[src/rtl/alu_result_serializer_pkg.sv]
// Shared constants and serializer FSM encoding for the ALU -> UART result path.
package alu_result_serializer_pkg;

  localparam int unsigned DefDataWidth = 8;
  localparam int unsigned DefFifoDepth = 4;

  typedef enum logic [2:0] {
    StIdle   = 3'd0,
    StSendLo = 3'd1,
    StWaitLo = 3'd2,
    StSendHi = 3'd3,
    StWaitHi = 3'd4
  } ser_state_e;

endpackage

[src/rtl/result_fifo.sv]
// Synchronous FIFO with registered full flag; same-edge read and write allowed when full.
module result_fifo
  import alu_result_serializer_pkg::*;
#(
  parameter int unsigned WIDTH = 2 * DefDataWidth,
  parameter int unsigned DEPTH = DefFifoDepth
) (
  input  logic                         clk,
  input  logic                         rst,
  input  logic                         wr_en,
  input  logic [WIDTH-1:0]             wr_data,
  input  logic                         rd_en,
  output logic [WIDTH-1:0]             rd_data,
  output logic [$clog2(DEPTH+1)-1:0]   count,
  output logic                         full,
  output logic                         empty
);

  localparam int unsigned PtrW = $clog2(DEPTH);
  localparam int unsigned CntW = $clog2(DEPTH + 1);

  logic [WIDTH-1:0] mem_q [DEPTH];
  logic [PtrW-1:0]  wr_ptr_q, rd_ptr_q;
  logic [CntW-1:0]  count_q, count_d;
  logic             full_q;
  logic             do_wr, do_rd;

  assign do_rd = rd_en && (count_q != '0);
  // A write into a full FIFO is only legal when it frees a slot on the same edge.
  assign do_wr = wr_en && ((count_q != CntW'(DEPTH)) || do_rd);

  always_comb begin
    count_d = count_q;
    if (do_wr && !do_rd) begin
      count_d = count_q + CntW'(1);
    end else if (!do_wr && do_rd) begin
      count_d = count_q - CntW'(1);
    end
  end

  always_ff @(posedge clk or posedge rst) begin
    if (rst) begin
      wr_ptr_q <= '0;
      rd_ptr_q <= '0;
      count_q  <= '0;
      full_q   <= 1'b0;
      for (int i = 0; i < int'(DEPTH); i++) begin
        mem_q[i] <= '0;
      end
    end else begin
      if (do_wr) begin
        mem_q[wr_ptr_q] <= wr_data;
        wr_ptr_q        <= wr_ptr_q + PtrW'(1);
      end
      if (do_rd) begin
        rd_ptr_q <= rd_ptr_q + PtrW'(1);
      end
      count_q <= count_d;
      full_q  <= (count_d == CntW'(DEPTH));
    end
  end

  assign rd_data = mem_q[rd_ptr_q];
  assign count   = count_q;
  assign full    = full_q;
  assign empty   = (count_q == '0);

endmodule

[src/rtl/alu_result_serializer.sv]
// Buffers ALU results and sends each as two bytes (low first) over a valid/busy handshake.
module alu_result_serializer
  import alu_result_serializer_pkg::*;
#(
  parameter int unsigned DATA_WIDTH = DefDataWidth,
  parameter int unsigned FIFO_DEPTH = DefFifoDepth
) (
  input  logic                    clk,
  input  logic                    rst,
  input  logic [2*DATA_WIDTH-1:0] alu_out,
  input  logic                    alu_out_vld,
  input  logic                    tx_busy,
  output logic [DATA_WIDTH-1:0]   tx_p_data,
  output logic                    tx_data_valid,
  output logic                    fifo_full,
  output logic                    overflow
);

  localparam int unsigned WordW = 2 * DATA_WIDTH;
  localparam int unsigned CntW  = $clog2(FIFO_DEPTH + 1);

  ser_state_e       state_q;
  logic [WordW-1:0] hold_q;
  logic [WordW-1:0] fifo_rd_data;
  logic [CntW-1:0]  fifo_count;
  logic             fifo_empty;
  logic             pop;
  logic             drop;

  assign pop  = (state_q == StIdle) && !fifo_empty;
  assign drop = alu_out_vld && (fifo_count == CntW'(FIFO_DEPTH)) && !pop;

  result_fifo #(
    .WIDTH (WordW),
    .DEPTH (FIFO_DEPTH)
  ) u_fifo (
    .clk     (clk),
    .rst     (rst),
    .wr_en   (alu_out_vld),
    .wr_data (alu_out),
    .rd_en   (pop),
    .rd_data (fifo_rd_data),
    .count   (fifo_count),
    .full    (fifo_full),
    .empty   (fifo_empty)
  );

  always_ff @(posedge clk or posedge rst) begin
    if (rst) begin
      state_q       <= StIdle;
      hold_q        <= '0;
      tx_p_data     <= '0;
      tx_data_valid <= 1'b0;
      overflow      <= 1'b0;
    end else begin
      if (drop) begin
        overflow <= 1'b1;
      end
      unique case (state_q)
        StIdle: begin
          if (pop) begin
            hold_q        <= fifo_rd_data;
            tx_p_data     <= fifo_rd_data[DATA_WIDTH-1:0];
            tx_data_valid <= 1'b1;
            state_q       <= StSendLo;
          end
        end
        StSendLo: begin
          if (tx_busy) begin
            tx_data_valid <= 1'b0;
            state_q       <= StWaitLo;
          end
        end
        StWaitLo: begin
          if (!tx_busy) begin
            tx_p_data     <= hold_q[WordW-1:DATA_WIDTH];
            tx_data_valid <= 1'b1;
            state_q       <= StSendHi;
          end
        end
        StSendHi: begin
          if (tx_busy) begin
            tx_data_valid <= 1'b0;
            state_q       <= StWaitHi;
          end
        end
        StWaitHi: begin
          // Returning through idle leaves a one-cycle gap before the next pop.
          if (!tx_busy) begin
            state_q <= StIdle;
          end
        end
        default: begin
          state_q <= StIdle;
        end
      endcase
    end
  end

endmodule

[config.mk]
export PLATFORM = asap7
export DESIGN_NAME = alu_result_serializer
export DESIGN_NICKNAME = d
export VERILOG_FILES = /design/src/rtl/alu_result_serializer_pkg.sv /design/src/rtl/result_fifo.sv /design/src/rtl/alu_result_serializer.sv
export SDC_FILE = /design/constraint.sdc
export NUM_CORES = 1
export LEC_CHECK = 0
export ABC_AREA = 1
export BUFFER_PORTS_ARGS = -buffer_cell BUFx4_ASAP7_75t_R
export CAP_MARGIN = 15
export CORE_MARGIN = 1
export CORE_UTILIZATION = 65
export CORNER = WC
export CTS_CLUSTER_DIAMETER = 40
export DETAILED_ROUTE_END_ITERATION = 10
export PLACE_DENSITY = 0.94
export SYNTH_ARGS = -nofsm -noshare
export SYNTH_HDL_FRONTEND = slang
export SYNTH_SLANG_ARGS = --single-unit
export TNS_END_PERCENT = 10
[constraint.sdc]
# times in ps, capacitances in fF
create_clock -name clk -period 1265 [get_ports clk]
set_input_delay 63.25 -clock clk [delete_from_list [all_inputs] [get_ports clk]]
set_output_delay 63.25 -clock clk [all_outputs]
set_load 1 [all_outputs]
==> flow_metrics.env, run 1 <==
export IMPL_worst_endpoint_required_ps=1348
export IMPL_ys_ff_latch=93
export IMPL_seq_area_frac_synth=0.5017
export IMPL_clk_pin_slew_ps=68
export IMPL_drcViolationCount=0
export IMPL_fin_nets=617
export IMPL_gp_congestion=0.5768
export IMPL_layout_drive_gt1_share=0.1445
export IMPL_route_m4_wl_um=144
export IMPL_cts_buffer_depth=2
export IMPL_cts_sinks=93
export IMPL_syn_avg_cell_area_um2=0.1502
export IMPL_critical_path_class="reg2reg"
export IMPL_dieArea_um2=153.7
export IMPL_dp_cells=645
export IMPL_synth_most_common_cell="NOR2x1"
export IMPL_grt_ovfl_total=0
export IMPL_slew_violations=0
export IMPL_synthCells=468
export IMPL_hold_path_class="in2async"
export IMPL_regArea_um2=35.25
export IMPL_synth_async_sr_flop_share=1.000
export IMPL_clkLatencyLatePin_ps=103
export IMPL_ff2ff_path_depth=7
export IMPL_synthTopCellsByArea="DFFASRHQNx1, NOR2x1, AO21x1"
export IMPL_wire_per_inst_um=1.739
export IMPL_crit_buf_inv=3
export IMPL_num_rows=38
export IMPL_drv_cap=0
export IMPL_setup_viol=0
export IMPL_grt_pass1_wl_um=2004
export IMPL_wl_um=1179
export IMPL_ant_nets=0
export IMPL_grt_pass1_vias=4142
export IMPL_wl_m3_um=619
export IMPL_slowest_stage="DFFASRHQNx1"
export IMPL_vias=4561
export IMPL_ctsResizeCount=0
export IMPL_start_util=0.6606
export IMPL_cts_setup_buffers=0
export IMPL_wl_m2_um=388
export IMPL_synthTopCellsByCount="NOR2x1, DFFASRHQNx1, AO21x1"
export IMPL_fin_cells=678
export IMPL_grt_use_total=0.1007
export IMPL_cts_max_level=3
export IMPL_multi_input_area_um2=29.77
export IMPL_synth_ff_type="DFFASRHQNx1"
export IMPL_cpPeakStageDelay_ps=135
export IMPL_ir_worst_vdd_mv=2.493
export IMPL_synth_top_area_share=0.5017
export IMPL_outcome="finished, final reports clean"
export IMPL_reg2reg_from="state_q[1]"
export IMPL_clock_skew_ps=10.77
export IMPL_die_w_um=12.40
export IMPL_area_growth_pct=13.40
export IMPL_tns_ps=0
export IMPL_via_per_inst=6.727
export IMPL_crit_path_end_kind="flip-flop"
export IMPL_r2r_slack_ps=661
export IMPL_crit_path_frequent_cell="INVx1"
export IMPL_synth_top_area_cell="DFFASRHQNx1"
export IMPL_grt_max_degree=61
export IMPL_worst_pin_slew_ps=241.4
export IMPL_cts_tree="built"
export IMPL_rsz0062_at_grt="false"
export IMPL_ctsHoldBuffers=17
export IMPL_r2r_end="state_q[0]"
export IMPL_worst_slew_margin_rel=0.2456
export IMPL_hold_viol_final=0
export IMPL_yosysWarningCount=1
export IMPL_power_density_nw_per_um2=4600
export IMPL_dr_pass1_iters=4
export IMPL_timing_fmax_mhz=1655
export IMPL_first_iter_violations=152
export IMPL_synth_cell_types=27
export IMPL_nFillCells=480
export IMPL_cts_root_buf="BUFx2"
export IMPL_critPathLaunchType="flip-flop"
export IMPL_portBuffers=30
export IMPL_p_leak_uw=0.6382
export IMPL_fin_util=0.7492
export IMPL_io_pin_count=31
export IMPL_core_um2=106.4
export IMPL_fin_crit_sh=0.4776
export IMPL_path_cells="INVx1 -> NOR2x1 -> AOI22x1 -> INVx1 -> NOR2x1 -> INVx1 -> NAND2x1"
export IMPL_place_detailed_hpwl_um=795.9
export IMPL_die_h_um=12.40
export IMPL_synth_area_um2=70.28
export IMPL_num_antenna_cells=0
export IMPL_cp_max_fo=17
export IMPL_cts_buffers=9
export IMPL_period_needed_ps=604.2
export IMPL_cp_arrival_ps=687
export IMPL_cp_top_family="simple AND/OR/NAND/NOR gates"
## metal layers
metal	vias to the layer above	GRT usage	part of all wire
M7	-	0	0
M6	0	0	0
M5	0	0.02912	0.023
M4	27	0.01816	0.12
M3	352	0.2087	0.53
M2	2490	0.2406	0.33
M1	1692	-	-
## layout by cell type (no fill, tap or decap)
master / netlist / routed
NAND3x1: 4 / 4
NAND2x1: 10 / 10
AO21x1: 84 / 84
OR4x1: 1 / 1
XOR2x2: 4 / 4
INVx4: 0 / 2
AND3x1: 4 / 4
AO21x2: 6 / 6
BUFx3: 6 / 1
NOR2x1: 124 / 124
AND2x2: 3 / 3
BUFx10: 0 / 2
AND3x4: 2 / 2
OAI22x1: 8 / 8
BUFx4: 0 / 30
BUFx2: 11 / 31
DFFASRHQNx1: 93 / 93
OAI21x1: 23 / 23
BUFx8: 0 / 1
OR3x1: 1 / 1
AOI22x1: 9 / 9
INVx3: 0 / 2
INVx1: 46 / 45
AO221x1: 8 / 8
INVx5: 0 / 1
AND4x1: 1 / 1
TIEHIx1: 1 / 93
AOI21x1: 6 / 6
AOI211x1: 1 / 1
NAND2x2: 2 / 2
## report_power, final
part | total (uW) | switching, uW | internal [uW] | leakage (uW)
clock network | 36.8 | 22.5 | 14.3 | 0.0256
logic | 181 | 94.9 | 86.0 | 0.396
registers | 149 | 31.2 | 117 | 0.217
## how the worst max path moves through the flow
stage               slack, ps  startpoint         end  depth (start not counted)
finish                    661  state_q[1]  state_q[0]                          7
global route              634  state_q[1]  state_q[0]                          7
CTS                       665  state_q[1]  state_q[0]                          7
detailed placement        670  state_q[1]  state_q[0]                          7
global placement          684  state_q[1]  state_q[0]                          7
floorplan                 768         rst  hold_q[10]                          1
## stage by stage
step / hold WS [ps] / area (um^2) / setup slack [ps] / power (uW)
2_1_floorplan: 73.14 / 74.30 / 767.8 / 310.9
3_3_place_gp: 86.02 / 76.88 / 683.8 / 323.8
3_5_place_dp: 86.93 / 76.88 / 669.9 / 328.9
4_1_cts: 6.768 / 79.69 / 664.7 / 365.9
5_1_grt: 0.01241 / 79.69 / 634.0 / 381.1
6_report: 7.128 / 79.69 / 660.8 / 366.6
## cell type report
type / instances / area share
clock inverters: 4 / 0.004208
clock buffers: 12 / 0.01555
flip-flops and latches: 93 / 0.4424
inverters: 46 / 0.02580
well taps: 76 / 0.02781
multi-input cells: 301 / 0.3736
repair buffers: 53 / 0.05964
tie cells: 93 / 0.05104
## kinds of logic (layout without fill, tap and decap cells)
group	Yosys count	in the layout	synth area share
AOI/OAI and AO/OA	145	145	0.2158
DFF	93	93	0.5017
buffers and inverters	73	115	0.07407
and+or+nand+nor	152	152	0.1988
xor gates and xnor gates	4	4	0.009129
other	1	93	0.0006224
## state kept, by name, summed over array words and instances, names as in the netlist
signal           flops
u_fifo.rd_ptr_q      2
u_fifo.count         3
u_fifo.full          1
overflow             1
tx_data_valid        1
state_q              3
u_fifo.mem_q        64
tx_p_data            8
u_fifo.wr_ptr_q      2
hold_q               8
(Power assumes the default switching activity.)
==> run 2: changes to the inputs <==
--- a/config.mk
+++ b/config.mk
@@ -5,15 +5,15 @@
 export SDC_FILE = /design/constraint.sdc
 export NUM_CORES = 1
 export LEC_CHECK = 0
-export ABC_AREA = 1
+export ABC_AREA = 0
 export BUFFER_PORTS_ARGS = -buffer_cell BUFx4_ASAP7_75t_R
 export CAP_MARGIN = 15
 export CORE_MARGIN = 1
-export CORE_UTILIZATION = 65
+export CORE_UTILIZATION = 61
 export CORNER = WC
 export CTS_CLUSTER_DIAMETER = 40
 export DETAILED_ROUTE_END_ITERATION = 10
-export PLACE_DENSITY = 0.94
+export PLACE_DENSITY = 0.9
 export SYNTH_ARGS = -nofsm -noshare
 export SYNTH_HDL_FRONTEND = slang
 export SYNTH_SLANG_ARGS = --single-unit
==> constraint.sdc (replaced) <==
# times in ps, capacitances in fF
create_clock -name clk -period 600 [get_ports clk]
set_input_delay 30 -clock clk [delete_from_list [all_inputs] [get_ports clk]]
set_output_delay 30 -clock clk [all_outputs]
set_load 1 [all_outputs]
==> run 2 against run 1 <==
First-iteration DRC count decreased by 20%; clock power increased by 120%; sequential cell count unchanged; setup slack got worse by 570 ps; critical path type unchanged; largest cell class unchanged.
==> flow_metrics.env, run 2 <==
export IMPL_slowest_stage="DFFASRHQNx1"
export IMPL_clk_pin_slew_ps=40
export IMPL_cp_arrival_ps=599
export IMPL_grt_ovfl_total=0
export IMPL_reg2reg_from="state_q[2]"
export IMPL_dp_slack_ps=105.0
export IMPL_cts_tree="built"
export IMPL_place_detailed_hpwl_um=957.2
export IMPL_top_regs="u_fifo.mem_q: 64 flops, hold_q: 8 flops, tx_p_data: 8 flops"
export IMPL_slew_violations=0
export IMPL_worst_slack_ps=88.46
export IMPL_synth_most_common_cell="DFFASRHQNx1"
export IMPL_ys_ff_latch=93
export IMPL_syn_avg_cell_area_um2=0.1476
export IMPL_io_pin_count=31
export IMPL_cpPeakStageDelay_ps=139
export IMPL_postPlaceCellArea_um2=81.91
export IMPL_wl_um=1368
export IMPL_outcome="finished, final reports clean"
export IMPL_hold_path_class="in2reg"
export IMPL_period_needed_ps=511.5
export IMPL_power_density_nw_per_um2=9191
export IMPL_fin_nets=643
export IMPL_synth_top_area_cell="DFFASRHQNx1"
export IMPL_setup_viol=0
export IMPL_largest_reg_flops=64
export IMPL_gp_congestion=0.5650
export IMPL_drcViolationCount=0
export IMPL_via_per_inst=7.346
export IMPL_worst_slew_margin_rel=0.1880
export IMPL_area_growth_pct=10.55
export IMPL_grt_pass1_wl_um=2292
export IMPL_regMostFlops="u_fifo.mem_q"
export IMPL_hold_viol_final=0
export IMPL_worst_endpoint_required_ps=688
export IMPL_core_um2=123.1
export IMPL_cp_max_fo=48
export IMPL_wire_per_inst_um=1.929
export IMPL_fin_crit_sh=0.8526
export IMPL_num_antenna_cells=0
export IMPL_cts_sinks=93
export IMPL_synth_area_um2=75.87
export IMPL_ant_nets=0
export IMPL_start_util=0.6161
export IMPL_first_iter_violations=121
export IMPL_cts_root_buf="BUFx4"
export IMPL_tns_ps=0
export IMPL_rsz0062_at_grt="false"
export IMPL_p_leak_uw=0.6999
export IMPL_path_cells="AND3x1 -> OA31x2 -> BUFx3 -> AND4x2 -> AOI21x1"
export IMPL_hold_slack_ps=10.13
export IMPL_synthTopCellsByArea="DFFASRHQNx1, AOI21x1, NAND2x1"
export IMPL_die_w_um=13.15
export IMPL_final_cell_mix="DFFASRHQNx1, TIEHIx1, INVx1"
export IMPL_grt_pass1_vias=4696
export IMPL_cts_buffers=9
export IMPL_crit_path_end_kind="flip-flop"
export IMPL_clock_skew_ps=6.920
export IMPL_hold_end="overflow"
export IMPL_synth_ff_type="DFFASRHQNx1"
export IMPL_portBuffers=30
export IMPL_hold_start="alu_out_vld"
export IMPL_seq_area_frac_synth=0.4646
export IMPL_synth_top_area_share=0.4646
export IMPL_vias=5208
export IMPL_synthTopCellsByCount="DFFASRHQNx1, INVx1, NAND2x1"
export IMPL_die_h_um=13.15
export IMPL_drv_cap=0
export IMPL_yosysWarningCount=1
export IMPL_cts_buffer_depth=2
export IMPL_top_usage_layer="M2"
export IMPL_worst_pin_slew_ps=259.9
export IMPL_grt_use_m4=0.01862
export IMPL_r2r_end="u_fifo.mem_q[50]"
export IMPL_layout_drive_gt1_share=0.2711
export IMPL_synth_async_sr_flop_share=1.000
export IMPL_grt_max_degree=73
export IMPL_ff2ff_path_depth=5
export IMPL_num_rows=41
export IMPL_dieArea_um2=173.0
export IMPL_clkLatencyLatePin_ps=96
export IMPL_use_m2=0.2303
export IMPL_m3_usage=0.2056
export IMPL_critical_path_class="reg2reg"
export IMPL_dr_pass1_iters=4
export IMPL_min_path_cells=3
export IMPL_grt_use_total=0.09988
export IMPL_timing_fmax_mhz=1955
export IMPL_synth_cell_types=34
export IMPL_r2r_slack_ps=88
export IMPL_ir_worst_vdd_mv=5.881
export IMPL_cts_max_level=3
export IMPL_fin_area_um2=83.88
export IMPL_synthCells=514
export IMPL_cts_setup_buffers=0
export IMPL_critPathLaunchType="flip-flop"
[run 2: worst max-delay path, delay by kind of cell (launching register included)]
kind,cells,cell delay (ps)
simple gates,2,170
flops,1,139
buf+inv,1,97
compound gates,2,88
[run 2: what timing repair did]
| item | 4_1_cts | 5_1_grt |
|---|---|---|
| endpoints found under the setup margin | 0 | 0 |
| endpoints found under the hold margin | 4 | 5 |
| resized for setup | 0 | 0 |
| hold buffers | 3 | 2 |
[run 2: cell families (layout without fill, tap and decap cells)]
family                    after synthesis  in the layout  share of synthesized area
other                                   1             93                  0.0005765
and+or+nand+nor                       158            158                     0.2022
DFF                                    93             93                     0.4646
AOI/OAI and AO/OA                     134            134                     0.2168
xor gates and xnor gates                4              4                   0.008455
buffers and inverters                 124            145                     0.1074
[run 2: layout make-up]
type / instances / area, um^2
timing repair buffer: 50 / 4.578
multi-input combinational: 296 / 32.43
inverter: 80 / 3.558
fill: 574 / 39.26
tap: 82 / 2.391
sequential: 93 / 35.25
clock buffer: 12 / 1.371
tie: 93 / 4.068
clock inverter: 3 / 0.2333
[run 2: layer usage]
metal | part of all wire | wire length [um] | up-vias
M1 | - | - | 1890
M2 | 0.32 | 438 | 2836
M3 | 0.52 | 716 | 434
M4 | 0.12 | 167 | 48
M5 | 0.034 | 46 | 0
M6 | 0 | 0 | 0
M7 | 0 | 0 | -
[run 2: metrics by stage]
step | power (uW) | instances | utilization
CTS | 769.8 | 707 | 0.6800
global placement | 682.6 | 689 | 0.6652
detailed placement | 692.7 | 689 | 0.6652
global route | 799.8 | 709 | 0.6812
floorplan | 663.1 | 606 | -
finish | 770.9 | 709 | 0.6812
[run 2: where the power goes]
part	internal, uW	switching [uW]
Sequential	252	58.8
Clock	34.0	46.6
Combinational	187	191
Total	473	297
[run 2: worst max path at each step]
stage	startpoint	endpoint	cells after the start
after floorplan	rst	hold_q[10]	1
after global placement	state_q[2]	u_fifo.mem_q[47]	5
after detailed placement	state_q[2]	u_fifo.mem_q[37]	5
after CTS	state_q[2]	u_fifo.mem_q[50]	5
after global routing	state_q[2]	u_fifo.mem_q[37]	5
final	state_q[2]	u_fifo.mem_q[50]	5
==> run 3: changes to the inputs <==
--- a/config.mk
+++ b/config.mk
@@ -9,11 +9,11 @@
 export BUFFER_PORTS_ARGS = -buffer_cell BUFx4_ASAP7_75t_R
 export CAP_MARGIN = 15
 export CORE_MARGIN = 1
-export CORE_UTILIZATION = 61
+export CORE_UTILIZATION = 50
 export CORNER = WC
 export CTS_CLUSTER_DIAMETER = 40
 export DETAILED_ROUTE_END_ITERATION = 10
-export PLACE_DENSITY = 0.9
+export PLACE_DENSITY = 0.77
 export SYNTH_ARGS = -nofsm -noshare
 export SYNTH_HDL_FRONTEND = slang
 export SYNTH_SLANG_ARGS = --single-unit
==> run 3 against run 2 <==
Clock-buffer cell count is 3 higher; combinational power is 1% higher; sequential cell count stayed put; via count is 2.9% lower; critical path type unchanged; critical endpoint unchanged.
==> flow_metrics.env, run 3 (synthesis results as in run 2) <==
export IMPL_period_needed_ps=495.0
export IMPL_fin_util=0.5651
export IMPL_final_cell_mix="DFFASRHQNx1, TIEHIx1, INVx1"
export IMPL_p_leak_uw=0.7041
export IMPL_power_density_nw_per_um2=9276
export IMPL_hold_viol_final=0
export IMPL_regMostFlops="u_fifo.mem_q"
export IMPL_largest_reg_flops=64
export IMPL_critPathLaunchType="flip-flop"
export IMPL_ant_nets=0
export IMPL_cpPeakStageDelay_ps=150
export IMPL_cts_root_buf="BUFx4"
export IMPL_dieArea_um2=205.0
export IMPL_crit_buf_inv=1
export IMPL_ctsResizeCount=0
export IMPL_die_h_um=14.32
export IMPL_dp_slack_ps=116.8
export IMPL_worst_slew_margin_rel=0.1448
export IMPL_cts_buffers=9
export IMPL_first_iter_violations=168
export IMPL_num_antenna_cells=0
export IMPL_ff2ff_path_depth=5
export IMPL_grt_use_total=0.08839
export IMPL_io_pin_count=31
export IMPL_slew_violations=0
export IMPL_grt_ovfl_total=0
export IMPL_critical_path_class="reg2reg"
export IMPL_drcViolationCount=0
export IMPL_layout_drive_gt1_share=0.2665
export IMPL_grt_pass1_vias=4697
export IMPL_cp_max_fo=26
export IMPL_worst_slack_ps=105.0
export IMPL_cp_arrival_ps=582
export IMPL_via_per_inst=7.090
export IMPL_vias=5055
export IMPL_drv_cap=0
export IMPL_worst_endpoint_required_ps=687
export IMPL_cts_tree="built"
export IMPL_ctsHoldBuffers=3
export IMPL_hold_start="alu_out_vld"
export IMPL_worst_pin_slew_ps=273.7
export IMPL_clock_skew_ps=6.564
export IMPL_crit_path_end_kind="flip-flop"
export IMPL_cts_max_level=3
export IMPL_fin_cells=713
export IMPL_cts_sinks=93
export IMPL_area_growth_pct=10.92
export IMPL_path_cells="AND3x1 -> OA31x2 -> BUFx2 -> AND4x2 -> AOI21x1"
export IMPL_place_detailed_hpwl_um=964.8
export IMPL_power_total_uw=780.6
export IMPL_grt_max_degree=72
export IMPL_core_um2=148.9
export IMPL_hold_path_class="in2reg"
export IMPL_gp_congestion=0.5527
export IMPL_setup_viol=0
export IMPL_hold_end="overflow"
export IMPL_dr_pass1_iters=4
export IMPL_min_path_cells=3
export IMPL_cts_setup_buffers=0
export IMPL_num_rows=45
export IMPL_fin_nets=639
export IMPL_wire_per_inst_um=2.027
export IMPL_portBuffers=30
export IMPL_cts_buffer_depth=2
export IMPL_fin_crit_sh=0.8250
export IMPL_reg2reg_from="state_q[1]"
export IMPL_wl_um=1445
export IMPL_r2r_end="u_fifo.mem_q[50]"
export IMPL_rsz0062_at_grt="false"
export IMPL_grt_pass1_wl_um=2339
export IMPL_cp_top_family="simple AND/OR/NAND/NOR gates"
export IMPL_dp_cells=694
export IMPL_clk_pin_slew_ps=38
export IMPL_start_util=0.5094
export IMPL_die_w_um=14.32
export IMPL_slowest_stage="DFFASRHQNx1"
export IMPL_r2r_slack_ps=105
export IMPL_top_regs="u_fifo.mem_q: 64 flops, hold_q: 8 flops, tx_p_data: 8 flops"
export IMPL_timing_fmax_mhz=2020
export IMPL_ir_worst_vdd_mv=2.327
export IMPL_outcome="finished, final reports clean"
export IMPL_tns_ps=0
export IMPL_clkLatencyLatePin_ps=95
-- run 3: cell type report --
cell class	instances	area, um^2
Clock buffer	15	1.793
Fill cell	767	64.78
Inverter	80	3.558
Multi-Input combinational cell	296	32.43
Sequential cell	93	35.25
Tap cell	90	2.624
Tie cell	93	4.068
Timing Repair Buffer	46	4.432
-- run 3: metrics by stage --
step | area, um^2 | hold slack (ps)
after CTS | 84.08 | 2.665
after floorplan | 79.90 | 32.68
after global placement | 82.07 | 79.72
after global routing | 84.16 | 5.078
after detailed placement | 82.07 | 81.31
final | 84.16 | 10.41
-- run 3: worst min-delay path, cell delays in order --
cell and delay [ps]:
BUFx2 23, BUFx4 44, AO21x1 34
-- run 3: per-layer routing --
layer,wire length [um],up-vias,track usage
M7,0,-,0
M6,0,0,0
M5,35,0,0.02989
M4,114,32,0.01434
M3,772,265,0.1828
M2,523,2876,0.2041
M1,-,1882,-
-- run 3: power breakdown --
group	internal, uW	switching, uW	total, uW	leakage, uW
registers	252	57.5	310	0.248
clock network	42.2	44.3	86.6	0.0309
logic	188	196	384	0.425
total	482	298	781	0.704
-- run 3: how the worst max path moves through the flow --
| stage | to | slack (ps) | depth (start not counted) | start |
|---|---|---|---|---|
| floorplan | hold_q[10] | 136 | 1 | rst |
| global placement | u_fifo.mem_q[30] | 122 | 5 | state_q[1] |
| detailed placement | u_fifo.mem_q[18] | 117 | 5 | state_q[1] |
| CTS | u_fifo.mem_q[18] | 108 | 5 | state_q[1] |
| global route | u_fifo.mem_q[18] | 88 | 5 | state_q[1] |
| finish | u_fifo.mem_q[50] | 105 | 5 | state_q[1] |
